--- src/rtl/ext_intr_ctrl.sv ---
// Machine-level external interrupt controller: synchronised edge-triggered sources,
// pending/enable state, claim on trap and retire on mret. Optional timer source under MTIMER_EN.
module ext_intr_ctrl #(
  parameter int unsigned NSRC        = 4,
  parameter int unsigned SYNC_STAGES = 2
) (
  input  logic            clk,
  input  logic            rst,
  input  logic [NSRC-1:0] irq_src,
  input  logic            trap_taken,
  input  logic            mret_m,
  input  logic [2:0]      reg_addr,
  input  logic            reg_we,
  input  logic [31:0]     reg_wdata,
  output logic [31:0]     reg_rdata,
  output logic            intr_excep,
  output logic [3:0]      claim_id
);

`ifdef MTIMER_EN
  localparam int unsigned NREQ = NSRC + 1;
`else
  localparam int unsigned NREQ = NSRC;
`endif

  typedef enum logic [1:0] {IDLE, REQ, SERVICE} state_t;

  state_t          state_q, state_d;
  logic [NSRC-1:0] sync_q [SYNC_STAGES];
  logic [NSRC-1:0] prev_q;
  logic [NSRC-1:0] rise;
  logic [NSRC-1:0] pending_q;
  logic [NSRC-1:0] clr_mask;
  logic [NREQ-1:0] enable_q;
  logic [NREQ-1:0] req;
  logic [3:0]      win_id;
  logic [3:0]      claim_d;
  logic            intr_d;
  logic            claim_fire;
  logic            unused_wdata;

  assign unused_wdata = ^reg_wdata;

  always_ff @(posedge clk) begin
    if (rst) begin
      for (int unsigned s = 0; s < SYNC_STAGES; s++) sync_q[s] <= '0;
      prev_q    <= '0;
      pending_q <= '0;
      enable_q  <= '0;
    end else begin
      sync_q[0] <= irq_src;
      for (int unsigned s = 1; s < SYNC_STAGES; s++) sync_q[s] <= sync_q[s-1];
      prev_q    <= sync_q[SYNC_STAGES-1];
      // A fresh edge on the claimed source survives its own clear
      pending_q <= (pending_q & ~clr_mask) | rise;
      if (reg_we && reg_addr == 3'd1) enable_q <= reg_wdata[NREQ-1:0];
    end
  end

  assign rise = sync_q[SYNC_STAGES-1] & ~prev_q;

`ifdef MTIMER_EN
  logic [31:0] mtime_q;
  logic [31:0] mtimecmp_q;
  logic        timer_lvl;

  always_ff @(posedge clk) begin
    if (rst) begin
      mtime_q    <= '0;
      mtimecmp_q <= '1;
    end else begin
      if (reg_we && reg_addr == 3'd4) mtime_q <= reg_wdata;
      else                            mtime_q <= mtime_q + 32'd1;
      if (reg_we && reg_addr == 3'd3) mtimecmp_q <= reg_wdata;
    end
  end

  assign timer_lvl = (mtime_q >= mtimecmp_q);
  assign req       = {timer_lvl, pending_q} & enable_q;
`else
  assign req = pending_q & enable_q;
`endif

  // Lowest index wins, so scan from the top and let lower hits overwrite
  always_comb begin
    win_id = '0;
    for (int unsigned i = NREQ; i > 0; i--) begin
      if (req[i-1]) win_id = 4'(i);
    end
  end

  always_ff @(posedge clk) begin
    if (rst) begin
      state_q    <= IDLE;
      intr_excep <= 1'b0;
      claim_id   <= '0;
    end else begin
      state_q    <= state_d;
      intr_excep <= intr_d;
      claim_id   <= claim_d;
    end
  end

  always_comb begin
    state_d = state_q;
    case (state_q)
      IDLE:    if (|req) state_d = REQ;
      REQ: begin
        if (trap_taken)  state_d = SERVICE;
        else if (~|req)  state_d = IDLE;
      end
      SERVICE: if (mret_m) state_d = IDLE;
      default: state_d = IDLE;
    endcase
  end

  always_comb begin
    intr_d     = (state_d == REQ);
    claim_fire = (state_q == REQ) && trap_taken;
    claim_d    = claim_id;
    if (claim_fire)                         claim_d = win_id;
    else if (state_q == SERVICE && mret_m)  claim_d = '0;
    clr_mask = '0;
    for (int unsigned i = 0; i < NSRC; i++) begin
      clr_mask[i] = claim_fire && (win_id == 4'(i + 1));
    end
  end

  always_comb begin
    reg_rdata = '0;
    case (reg_addr)
      3'd0: begin
        reg_rdata[NSRC-1:0] = pending_q;
`ifdef MTIMER_EN
        reg_rdata[NSRC] = timer_lvl;
`endif
      end
      3'd1: reg_rdata[NREQ-1:0] = enable_q;
      3'd2: reg_rdata[3:0]      = claim_id;
`ifdef MTIMER_EN
      3'd3: reg_rdata = mtimecmp_q;
      3'd4: reg_rdata = mtime_q;
`endif
      default: reg_rdata = '0;
    endcase
  end

endmodule
--- config.mk ---
export PLATFORM = asap7
export DESIGN_NAME = ext_intr_ctrl
export DESIGN_NICKNAME = d
export VERILOG_FILES = /design/src/rtl/ext_intr_ctrl.sv
export SDC_FILE = /design/constraint.sdc
export NUM_CORES = 1
export LEC_CHECK = 0
export ABC_CLOCK_PERIOD_IN_PS = 455
export BUFFER_PORTS_ARGS = -buffer_cell BUFx2_ASAP7_75t_R
export CELL_PAD_IN_SITES_DETAIL_PLACEMENT = 0
export CELL_PAD_IN_SITES_GLOBAL_PLACEMENT = 2
export CORE_MARGIN = 2
export CORE_UTILIZATION = 26
export CORNER = BC
export CTS_CLUSTER_DIAMETER = 15
export DETAILED_ROUTE_END_ITERATION = 8
export HOLD_SLACK_MARGIN = 5.0
export PLACE_DENSITY = 0.93
export SLEW_MARGIN = 20
export SYNTH_ARGS = -nofsm -noshare
export SYNTH_HDL_FRONTEND = slang
export SYNTH_SLANG_ARGS = --single-unit
--- constraint.sdc ---
# times in ps, capacitances in fF
create_clock -name clk -period 455 [get_ports clk]
set_input_delay 45.5 -clock clk [delete_from_list [all_inputs] [get_ports clk]]
set_output_delay 45.5 -clock clk [all_outputs]
set_load 2 [all_outputs]
==> Yosys cells after proc, flatten, opt, wreduce, memory -nomap -nowiden <==
Memories as Yosys holds them, arrays and structs flattened.
Index checks and enable logic that the tools add are counted.
{ "word_totals": {"regBits": 19, "ramBits": 8, "out_inout_bits": 37, "memories": 1} }
{ "classes": {"n_eq_ne": 9, "muxes": 17, "bitwise_logic": 8, "n_reduce_logical": 11} }
{ "memory_table": {"columns": ["memory", "words", "width", "read_ports", "rd_ports_with_merged_regs", "wr", "line", "source"], "rows": [
  ["sync_q", 2, 4, 2, 0, 2, "29", "logic [NSRC-1:0] sync_q [SYNC_STAGES];"]
]} }
{ "op_table": {"columns": ["op", "n"], "rows": [
  ["$mux 4", 7],
  ["$and 4x4->4", 3],
  ["$pmux 4 s3", 1],
  ["$eq 4x2->1 const B", 2],
  ["$mux 2", 4],
  ["$not 4->4", 2],
  ["$logic_and 1x1->1", 7],
  ["$pmux 2 s3", 1],
  ["$eq 2x1->1 const B", 2],
  ["$eq 4x1->1 const B", 1],
  ["$eq 4x3->1 const B", 1],
  ["$or 4x4->4", 1],
  ["$reduce_or 4->1", 1],
  ["$eq 3x1->1 const B", 1],
  ["$eq 3x2->1 const B", 1],
  ["$logic_not 3->1", 1],
  ["$mux 1", 3],
  ["$mux 3", 1],
  ["$eq 2x2->1 const B", 1],
  ["$logic_not 2->1", 1],
  ["$or 1x1->1", 2],
  ["$reduce_bool 2->1", 1]
]} }

==> Longest topological paths before layout <==
Gate-level depths: netlist (run 1).
{ "logic_depth": {"ltp_word": 10, "ltp_mapped": 6} }

==> Worst setup path before layout (run 1) <==
OpenSTA, ideal clock, no wires.
{ "synth_path": {"path_type": "input to output", "from": "input port reg_addr[0]", "to": "output port reg_rdata[0]", "t_arrival_ps": 128.7, "required_time_ps": 409.5, "path_slack_ps": 280.8, "cell_stages": 5, "path_buffers": 1, "cell_sequence": "BUFx2 > INVx2 > NAND2x1 > OA211x2 > OA21x2"} }
{ "synth_via": {"elab_chain_len": 2, "word_cells_on_any_way": 4, "cone_classes": "2 x eq/ne; 1 x mux; 1 x reduce/logical"} }
{ "synth_rtl": {"columns": ["item", "line", "source"], "rows": [
  ["from (decl)", "12", "input logic [2:0] reg_addr,"],
  ["$eq 3x2->1 (tied with other cells)", "131", "case (reg_addr)"],
  ["$pmux 4 s3 *", "131", null],
  ["to (decl)", "15", "output logic [31:0] reg_rdata,"]
]} }
Every way passes the cells marked *; elsewhere a longest branch is shown, timed or not.

==> Final worst setup path (run 1) <==
{ "layout_path": {"from": "register enable_q[0]", "to": "output port reg_rdata[0]"} }
{ "layout_via": {"elab_chain_len": 1} }
{ "layout_rtl": {"columns": ["item", "line", "source"], "rows": [
  ["from (decl)", "34", "logic [NREQ-1:0] enable_q;"],
  ["from (signal assigned)", "56", "if (reg_we && reg_addr == 3'd1) enable_q <= reg_wdata[NREQ-1:0];"],
  ["$pmux 4 s3", "131", null]
]} }
No other way between the ends.

==> results of run 1 <==
==> per-layer routing <==
layer | vias up | track usage | part of all wire
M1 | 454 | - | -
M2 | 543 | 0.0598 | 0.44
M3 | 71 | 0.0450 | 0.39
M4 | 26 | 0.0191 | 0.12
M5 | 0 | 0.00854 | 0.051
M6 | 0 | 0 | 0
M7 | - | 0 | 0
==> how the worst max path moves through the flow <==
stage,start,to,slack (ps),cells after the start
detailed placement,reg_addr[0],reg_rdata[0],264,6
floorplan,reg_addr[0],reg_rdata[0],281,5
finish,enable_q[0],reg_rdata[0],246,4
CTS,enable_q[0],reg_rdata[0],247,4
global placement,reg_addr[0],reg_rdata[0],265,6
global route,enable_q[0],reg_rdata[0],242,4
==> metrics by stage <==
step / hold slack (ps) / setup WS (ps)
floorplan: 32.8 / 281
global placement: 33.0 / 265
detailed placement: 33.1 / 264
CTS: 16.3 / 247
global route: 14.6 / 242
finish: 16.9 / 246
==> cell usage in the layout (no fill, tap or decap) <==
cell	synthesis	final
OR4x2_ASAP7_75t_R	1	1
OR5x1_ASAP7_75t_R	1	1
AND2x2_ASAP7_75t_R	5	5
OR2x4_ASAP7_75t_R	1	1
AOI21x1_ASAP7_75t_R	1	1
AND3x1_ASAP7_75t_R	7	7
BUFx2_ASAP7_75t_R	32	26
TIELOx1_ASAP7_75t_R	1	29
AO32x1_ASAP7_75t_R	4	4
OA21x2_ASAP7_75t_R	5	5
OR4x1_ASAP7_75t_R	3	3
OAI21x1_ASAP7_75t_R	1	1
OA211x2_ASAP7_75t_R	9	9
INVx1_ASAP7_75t_R	18	18
AO21x1_ASAP7_75t_R	5	5
BUFx12_ASAP7_75t_R	0	1
NAND2x1_ASAP7_75t_R	9	9
NOR2x1_ASAP7_75t_R	12	12
NOR2x2_ASAP7_75t_R	1	1
INVx2_ASAP7_75t_R	1	1
OR3x1_ASAP7_75t_R	1	1
DFFHQNx1_ASAP7_75t_R	25	25
==> area by class of cell <==
type                       instances  area (sq um)  area share
clock buffer                       4         0.452      0.0229
inverter                          19         0.846      0.0429
multi-input combinational         66          6.47       0.329
sequential                        25          7.29       0.370
tap                               58          1.69      0.0859
tie                               29          1.27      0.0644
timing repair buffer              23          1.68      0.0851
==> kinds of logic after synthesis <==
family | count (synthesis)
AO/OA/AOI/OAI | 25
AND/OR/NAND/NOR | 41
buffers and inverters | 52
other | 1
flip-flops | 25
==> synth_stat cells, types with 3 or more instances <==
library cell          instances
NOR2x1_ASAP7_75t_R           12
AO32x1_ASAP7_75t_R            4
AND2x2_ASAP7_75t_R            5
OA21x2_ASAP7_75t_R            5
DFFHQNx1_ASAP7_75t_R         25
OR4x1_ASAP7_75t_R             3
BUFx2_ASAP7_75t_R            32
NAND2x1_ASAP7_75t_R           9
INVx1_ASAP7_75t_R            18
OA211x2_ASAP7_75t_R           9
AND3x1_ASAP7_75t_R            7
AO21x1_ASAP7_75t_R            5
==> flip-flops by register name, summed over array words and instances (netlist names) <==
name and count:
pending_q 4, prev_q 4, state_q 2, claim_id 3, sync_q 8, enable_q 4
==> power groups by stage <==
stage / logic (mW) / clock network, mW / registers [mW]
6_report: 0.0183 / 0.0490 / 0.0877
5_1_grt: 0.0197 / 0.0518 / 0.0879
4_1_cts: 0.0182 / 0.0497 / 0.0878
3_5_place_dp: 0.0181 / 0 / 0.0909
3_3_place_gp: 0.0180 / 0 / 0.0909
2_1_floorplan: 0.0193 / 0 / 0.0907
==> impl_summary.md, run 1 <==
GRT
The via count of the first global-routing pass came to 966. The overall overflow remaining after global route is 0. The first global-routing pass estimated 512 microns of wire. The largest net degree at the start of global routing is 17. The global routing usage summed across all routing layers is 0.0268.

Synth
The number of warnings issued by yosys is 1. The main combinational cell family by area after synthesis is simple AND/OR/NAND/NOR gates. The fraction of registers with async set or reset after synthesis is 0. The post-synthesis cell area is 17.1 sq um. The share of synthesized area in the top cell type comes to 0.427. By area the synthesized netlist is led by DFFHQNx1_ASAP7_75t_R (43%), BUFx2_ASAP7_75t_R (14%), NOR2x1_ASAP7_75t_R (6.1%), OA211x2_ASAP7_75t_R (6.1%), INVx1_ASAP7_75t_R (4.6%).

The synthesized-area fraction occupied by ao, oa, aoi and oai cells is 0.158. Of the total synthesized cell area, the portion taken by XOR and XNOR cells is 0. Synthesis handed over a netlist of 144 instances. In this run, distinct cell masters in the synthesized netlist total 22. The average instance in the mapped netlist occupies 0.119 sq um. The dominant register cell in the synthesized netlist is DFFHQNx1_ASAP7_75t_R. The register bit total from synthesis is 25.

The fraction of the yosys area taken by sequential cells is 0.427. Of the total synthesized cell area, the portion taken by full adders, half adders and majority gates is 0. Of the total synthesized cell area, the portion taken by AND, OR, NAND and NOR gates is 0.221.

The dominant cell type by area after synthesis is DFFHQNx1_ASAP7_75t_R.

Critical path
The cell at the slowest stage of the critical path is DFFHQNx1_ASAP7_75t_R. The beginning of the worst register-to-register path is pending_q[0]. The element type at the critical path start is a flop. The cell family with the largest share of critical-path delay is flip-flops.

The delay contributed by the slowest stage of the critical path is 57 ps. The terminus of the critical flop-to-flop path is claim_id[2]. The endpoint arrival time on the critical path is 163 ps. The number of buffers and inverters on the critical path is 2.

Along the worst path, the maximum fanout reaches 4. The required time of the worst setup path is 410 ps. The slack of the worst reg-to-reg path is 293 ps. The critical path capture point type is an output port. The worst setup path is of the flop to output port kind. The length in cells of the worst reg-to-reg path is 4. Traced cell by cell, the critical path runs through INVx1 -> OA211x2 -> OA21x2 -> BUFx2.

Pwr
The overall power consumption is 155 uW. The analysis attributes to cell leakage a power of 10.6 nW. Summed over all nets, the switching power comes to 38.5 uW. The part of the total power dissipated in the clock network is 0.316.

Of the total power, registers draw 0.566. The share of total power dissipated in combinational logic is 0.118. Dividing total power by cell area gives a power density of 7870 mW/mm^2. The internal power of the cells totals 117 uW. The net switching share of the total power is 0.248. IR analysis of the VDD net gives a maximum drop of 1860 uV.

Final layout
The repair_antennas step left the layout with diodes totalling 0. The number of fill cells in the layout is 319. Of the cells placed in the final design, the portion with a size suffix greater than 1 is 0.301. Measured on the finished design, the core utilization comes to 0.313.

The finished layout holds 224 standard cells, fillers aside. The final design instance area without fill is 19.7 sq um. Compared with the post-synthesis result, the final layout area differs by 15.4%.

The net count of the finished layout is 211.

Clock tree
For the worst-skew pair, the clock arrives at the later sink with an insertion delay of 37 ps. The number of sinks handled by clock tree synthesis is 25. The number of hold buffers added after CTS was 0. The TritonCTS buffer count is 3.

The longest clock path from root to sink contains 2 buffers. The buffer type at the clock tree root is BUFx2_ASAP7_75t_R. Clock-pin slew was measured on the worst setup and hold paths at 30 ps. The post-CTS setup repair buffer count is 0. TritonCTS built the clock tree. The post-cts sizing count is 0.

The number of H-tree levels is 1.

Die
The floorplan step set the die height to 12.1 microns. The floorplan has 29 rows. The initial cell density of the core is 0.271.

The placeable core region is 63.0 sq um. The number of ports placed on the die boundary is 81. The die covers 146 sq um. The die is 12.1 microns wide.

STA
Of the available clock period, the critical path in the final layout requires 0.459. The final number of setup-violating endpoints is 0. Setup repair after global routing left no endpoint under its margin. For this run, the top clock speed supported by timing is 4.79 GHz. At the pin with the least slew margin, the transition time is 71.1 ps. Measured against its own limit, the worst slew margin works out to 0.778. The final count of hold timing violations came to 0. Adding up every negative setup slack in the final design gives 0 ps. The final count of pins violating max slew is 0. Clock skew on the completed layout was measured at 2.79 ps. The clock period minus final worst setup slack is 209 ps.

Detailed routing
The sum of M3 wire segment lengths after detailed routing is 130 microns. The final wirelength is 335 microns. After detailed routing, the average wire length per cell comes to 1.50 microns.

Once detail routing completed, the nets flagged for antenna violations numbered 0. The total routed wire length on the M2 layer is 146 microns. After detailed routing, the number of remaining DRC violations is 0. The routed wire length on M4 is 40 microns. The detailed router finished its first iteration with 27 violations. Detailed routing inserted a total of 1094 vias. The average via count per standard cell is 4.88.

The total iterations of the first detailed-routing run is 3.

Worst hold path
The worst hold path cell count is 2. For hold timing, the worst endpoint is sync_q[0][1]. The hold path startpoint is irq_src[1]. The path type of the worst min-delay path is primary input to flop.

Placed design
After detailed placement, the total cell area comes to 19.2 sq um. The total instance count after detailed placement is 220. The wire-length estimate of the detail-placed layout is 283 microns. The count of port buffers added during placement is 23. At the end of routability-driven placement, the weighted congestion stood at 0.501.

Run status
The run finished with clean final reports.

Job
Max-cap violations in this run came to 0.
(Power assumes the default switching activity.)
==> inputs of run 2 (changes only) <==
ABC_CLOCK_PERIOD_IN_PS = 195   (was 455)
CORE_UTILIZATION = 25   (was 26)
PLACE_DENSITY = 0.9   (was 0.93)
clock period = 195 ps   (was 455 ps; I/O delays follow)
==> impl_summary.md, run 2 (synthesized netlist as in run 1, its figures left out) <==
Run status
The run finished with clean final reports.

STA
Across all hold checks on the routed design, the worst slack comes to 8.12 ps. The sum of negative setup slack is 0 ps. The clock skew is 2.92 ps.

Of the available clock period, the critical path in the final layout requires 0.925. The final count of pins violating max slew was 0. Setup repair after global routing left no endpoint under its margin.

For this run, the top clock speed supported by timing is 5.54 GHz. The final number of setup-violating endpoints is 0. Measured against its own limit, the worst slew margin works out to 0.770. The clock period minus final worst setup slack is 180 ps. At the pin with the least slew margin, the transition time is 73.7 ps.

The final count of hold timing violations is 0.

Clock tree
The number of clock buffers added by TritonCTS is 3. In this run the number of H-tree levels came out at 1. In this run, post-CTS repair resized a total of 0 instances. The buffer type at the clock tree root is BUFx2_ASAP7_75t_R. After clock tree synthesis, the clock-pin slew on the worst setup and hold paths is 30 ps.

The longest clock path from root to sink contains 2 buffers. TritonCTS built the clock tree. Counting every sink on the clock net gives 25. The clock latency at the later pin of the worst-skew pair is 36 ps. The post-CTS setup repair buffer count is 0.

Final layout
The final layout contains 224 nets. In the final layout, the multi-input gates occupy 6.47 sq um. The final design instance area without fill is 20.7 sq um.

Of the cells placed in the final design, the portion with a size suffix greater than 1 is 0.352. Relative to the synthesized area, the layout overhead comes to 21.4%. The register with the most flip-flops in the layout has 8 of them. The repair_antennas step left the layout with diodes totalling 0. The top cell types in the final layout, fill and taps aside, are BUFx2_ASAP7_75t_R (38), TIELOx1_ASAP7_75t_R (29), DFFHQNx1_ASAP7_75t_R (25).

The final core utilization is 0.312. The number of fill cells in the layout is 354. Summing all flip-flop and latch instances after layout gives 7.29 sq um. The most common cell after layout, fill and taps aside is BUFx2_ASAP7_75t_R. The register with the most flip-flops is sync_q.

Critical path
The element type at the critical path start is a flop. The critical path is of the flop to output port type. The endpoint arrival time on the critical path is 161 ps. The length in cells of the worst reg-to-reg path is 4. The required time of the worst setup path is 176 ps.

STA classifies the critical path endpoint as an output port. The setup check on the worst reg-to-reg path leaves a slack of 34 ps. In this design, the stage delay of the slowest critical-path cell is 57 ps.

The beginning of the worst register-to-register path is enable_q[0]. The critical path endpoint is reg_rdata[0]. Tracing the worst setup path back leads to its startpoint at enable_q[0]. Of all nets on the critical path, the largest fanout is 4. The cell at the slowest stage of the critical path is DFFHQNx1_ASAP7_75t_R. The endpoint identified for the worst register-to-register timing path is claim_id[2]. Traced cell by cell, the critical path runs through INVx1 -> OA211x2 -> OA21x2 -> BUFx2.

Detailed routing
The average via count per standard cell is 4.81. The final routed wire length divided by cell count is 1.46 microns. The number of DRC violations after detailed routing is 0.

The initial DRC count is 26. The pre-antenna-repair detailed-routing pass consisted of 3 iterations. The final wirelength is 348 microns. The total number of vias is 1150. Once detail routing completed, the nets flagged for antenna violations numbered 0.

GRT
The via count of the first global-routing pass was 1062. The wire length of the first global-routing pass is 542 microns. The largest net degree at the start of global routing is 17. The global routing usage summed across all routing layers is 0.0277.

The total overflow left after global routing is 0.

Placed design
The placed cell area is 19.4 sq um. Port buffering added 23 buffers. The congestion estimate from routability-driven global placement came to 0.504.

The HPWL reported at the end of detailed placement is 282 microns.

Worst hold path
The path type of the worst min-delay path is primary input to flop.

Die
The height of the die is 12.3 microns. The floorplan step defined a die boundary enclosing 150 sq um. The floorplan step set the die width to 12.3 microns.

The placeable core region is 66.5 sq um. The number of ports placed on the die boundary is 81. The initial utilization of the core area, before any placement, comes to 0.257. The floorplan has 30 rows.

Pwr
The largest vdd supply drop is 3440 uV. The power density over the cells is 17700 mW/mm^2. The leakage power total is 11.2 nW.

Job
Across the run, the number of max-cap violations was 0.
## run 2: cell count changes in the layout (fill, tap and decap cells not counted), sizes merged
cell / before / now
BUF: 27 / 40
## run 2: final cells by class
class | instances | share of cell area
clock buffers | 4 | 0.0218
well taps | 60 | 0.0844
inverters | 19 | 0.0408
flip-flops and latches | 25 | 0.352
multi-input cells | 66 | 0.312
tie cells | 29 | 0.0612
repair buffers | 36 | 0.127
## run 2: critical path: cells and delay by family (launching register included)
| kind | cells | cell delay (ps) |
|---|---|---|
| flip-flops | 1 | 57 |
| AO/OA/AOI/OAI | 2 | 40 |
| buffers and inverters | 2 | 28 |
## run 2: worst min-delay path by stage
stage / startpoint / slack [ps] / cells past startpoint / to
after floorplan: rst / 16 / 1 / prev_q[1]
after global placement: sync_q[0][0] / 33 / 1 / sync_q[0][4]
after detailed placement: sync_q[0][3] / 33 / 1 / sync_q[0][7]
after CTS: rst / 7 / 3 / sync_q[0][6]
after global routing: rst / 7 / 3 / sync_q[0][4]
final: rst / 8 / 3 / sync_q[0][5]
## run 2: metal layers
| layer | wire length, microns | vias to the layer above | GRT usage |
|---|---|---|---|
| M7 | 0 | - | 0 |
| M6 | 0 | 0 | 0 |
| M5 | 20 | 0 | 0.00818 |
| M4 | 38 | 26 | 0.0197 |
| M3 | 144 | 67 | 0.0465 |
| M2 | 145 | 577 | 0.0625 |
| M1 | - | 480 | - |
## run 2: stage by stage
stage,std cells,worst slack (ps),power [mW]
5_1_grt,239,7.86,0.379
3_3_place_gp,223,32.4,0.255
3_5_place_dp,223,31.0,0.255
6_report,239,14.6,0.367
2_1_floorplan,172,38.2,0.257
4_1_cts,239,13.9,0.370
## run 2: report_power, final
part / internal [mW] / switching (mW) / total (mW)
logic: 0.0212 / 0.0275 / 0.0487
registers: 0.199 / 0.00532 / 0.205
clock network: 0.0559 / 0.0581 / 0.114
## run 2: repair_timing
item | 4_1_cts | 5_1_grt
endpoints found under the hold margin | 8 | 0
setup endpoints to repair | 0 | 0
hold buffers | 12 | 0
==> inputs of run 3 (changes only) <==
--- a/config.mk
+++ b/config.mk
@@ -16,5 +16,5 @@
 export DETAILED_ROUTE_END_ITERATION = 8
 export HOLD_SLACK_MARGIN = 5.0
-export PLACE_DENSITY = 0.9
+export PLACE_DENSITY = 0.93
 export SLEW_MARGIN = 20
 export SYNTH_ARGS = -nofsm -noshare
==> constraint.sdc (replaced) <==
# times in ps, capacitances in fF
create_clock -name clk -period 195 [get_ports clk]
set_input_delay 58.5 -clock clk [delete_from_list [all_inputs] [get_ports clk]]
set_output_delay 58.5 -clock clk [all_outputs]
set_load 2 [all_outputs]
==> impl_summary.md, run 3 (synthesized netlist as in run 1, its figures left out) <==
Final layout
The fraction of final layout cells sized beyond drive strength 1 is 0.368. In the final design database the tool counted 227 nets. Leaving out fill and tap cells, the most frequent cells in the layout are TIELOx1_ASAP7_75t_R (29), DFFHQNx1_ASAP7_75t_R (25), BUFx2_ASAP7_75t_R (21). The most common cell after layout, fill and taps aside is TIELOx1_ASAP7_75t_R. The count of cells in the finished layout, fillers not included, comes to 242. The post-synthesis to final-layout area growth is 25.2%. The repair_antennas step left the layout with diodes totalling 0. The register with the most flip-flops is sync_q. The register with the most flip-flops in the layout has 8 of them.

Run status
The final reports fail on setup timing. The flow ran to the end, but the final reports show violations.

Die
The area enclosed by the die boundary is 150 sq um. The floorplan step set the die height to 12.3 microns. The number of standard-cell rows in the floorplan is 30.

The horizontal die dimension is 12.3 microns. The core region is 66.5 sq um. The number of ports placed on the die boundary is 81.

For this configuration, the core starts out at a cell density of 0.257.

STA
Across all hold checks on the routed design, the worst slack comes to 30.0 ps. The final count of pins violating max slew is 0. Setup repair after global routing could not meet its margin everywhere.

The final count of hold timing violations was 0. The clock arrives with 2.63 ps of skew. The final clock period utilization by the worst path is 1.04.

Counting I/O delays and the setup requirement, the final critical path takes 203 ps. Static timing analysis puts the maximum clock frequency at 4.93 GHz. Once routing completed, OpenROAD measured the worst setup slack at -7.78 ps.

For the pin with the worst max-slew slack, the measured transition is 69.3 ps. The final number of setup-violating endpoints is 4. The headroom to the max-slew limit is 0.784.

The sum of negative setup slack is -24.4 ps.

Detailed routing
The total number of vias is 1144. For this run, design rule violations remaining after detail routing come to 0. For this run, the detailed router's first-pass iteration total came to 3. The final wirelength is 351 microns. Using the TritonRoute via totals, the vias-per-cell ratio works out to 4.73.

The final routed wire length divided by cell count is 1.45 microns. The detailed router finished its first iteration with 29 violations. The antenna violation net count after detailed routing is 0.

Placed design
The worst setup slack before clock tree synthesis is -13.9 ps. The routability-driven placement congestion ratio is 0.517. The total instance count after detailed placement is 230.

The HPWL reported at the end of detailed placement is 287 microns. The count of buffers added on input and output ports is 23.

Pwr
The power density over the cells is 17400 mW/mm^2. The leakage power total is 12.6 nW. The worst-case IR drop observed on VDD is 4420 uV. The overall power consumption is 372 uW.

Critical path
The class of the most critical setup path is flop to output port. The terminus of the critical flop-to-flop path is claim_id[2]. The worst register-to-register path has a depth of 5. Of all nets on the critical path, the largest fanout is 2. The worst setup path is captured at an output port. The endpoint arrival time on the critical path is 144 ps. The worst register-to-register path has a setup slack of 34 ps. The element type at the critical path start is a flop. The required time of the worst setup path is 137 ps. The beginning of the worst register-to-register path is pending_q[0].

GRT
The wire length of the first global-routing pass is 539 microns. Summed over all layers, the global routing overflow is 0. The via count of the first global-routing pass is 1102.

Across every metal layer, demand over resource in global routing totals 0.0281. The largest net degree at the start of global routing is 17.

Clock tree
The clock latency at the later pin of the worst-skew pair is 36 ps. The clock input transition at the sequential cells of the worst setup and hold paths is 30 ps. The tree is rooted in a BUFx2_ASAP7_75t_R.

The number of H-tree levels is 1. The clock tree from TritonCTS is done. The total of hold buffers inserted after clock tree synthesis is 0. The longest clock path from root to sink contains 2 buffers. The TritonCTS buffer count is 3. The number of sinks handled by clock tree synthesis is 25.

Job
The tool flagged a number of max-cap violations equal to 0.

Worst hold path
The hold path startpoint is irq_src[2]. The endpoint of the worst hold-timing path is sync_q[0][2]. Along the worst hold path, the cell count comes to 2.

The tightest min-delay check is of the primary input to flop type.
==> run 3: worst max-delay path by stage <==
stage	slack, ps	end	start
final	-8	reg_rdata[2]	enable_q[2]
after global placement	-14	reg_rdata[0]	reg_addr[0]
after detailed placement	-14	reg_rdata[0]	reg_addr[0]
after global routing	-13	reg_rdata[2]	enable_q[2]
after floorplan	1	reg_rdata[0]	reg_addr[0]
after CTS	-9	reg_rdata[1]	enable_q[1]
==> run 3: timing repair <==
| action | 4_1_cts | 5_1_grt |
|---|---|---|
| resized for setup | 8 | 1 |
| setup buffers | 5 | 3 |
| cloned | 0 | 0 |
| endpoints found under the setup margin | 4 | 4 |
| pin swaps | 7 | 2 |
==> run 3: report_power, final <==
group          leakage, nW  total (mW)  switching (mW)  internal, mW
logic                 8.21      0.0547          0.0298        0.0248
clock network        0.359       0.114          0.0584        0.0560
registers             4.08       0.203         0.00361         0.199
==> run 3: critical path: stages, from the launching register on <==
cell	delay (ps)
DFFHQNx1_ASAP7_75t_R	45
NAND2x1_ASAP7_75t_R	7
OA211x2_ASAP7_75t_R	25
OA21x2_ASAP7_75t_R	17
BUFx3_ASAP7_75t_R	13
==> run 3: through the flow <==
stage,utilization,cell area [sq um]
2_1_floorplan,-,18.3
3_3_place_gp,0.301,20.0
3_5_place_dp,0.301,20.0
4_1_cts,0.317,21.1
5_1_grt,0.321,21.4
6_report,0.321,21.4
==> run 3: layout make-up <==
class / count / area, sq um
multi-input cells: 66 / 6.47
tie cells: 29 / 1.27
clock buffers: 4 / 0.452
fillers: 343 / 45.1
well taps: 60 / 1.75
inverters: 19 / 0.875
flip-flops and latches: 25 / 7.29
repair buffers: 39 / 3.27
==> run 3: layer usage <==
metal | track usage | routed length [microns] | share of wire
M2 | 0.0620 | 144 | 0.41
M3 | 0.0437 | 133 | 0.38
M4 | 0.0258 | 53 | 0.15
M5 | 0.00845 | 18 | 0.051
M6 | 0 | 0 | 0
M7 | 0 | 0 | 0
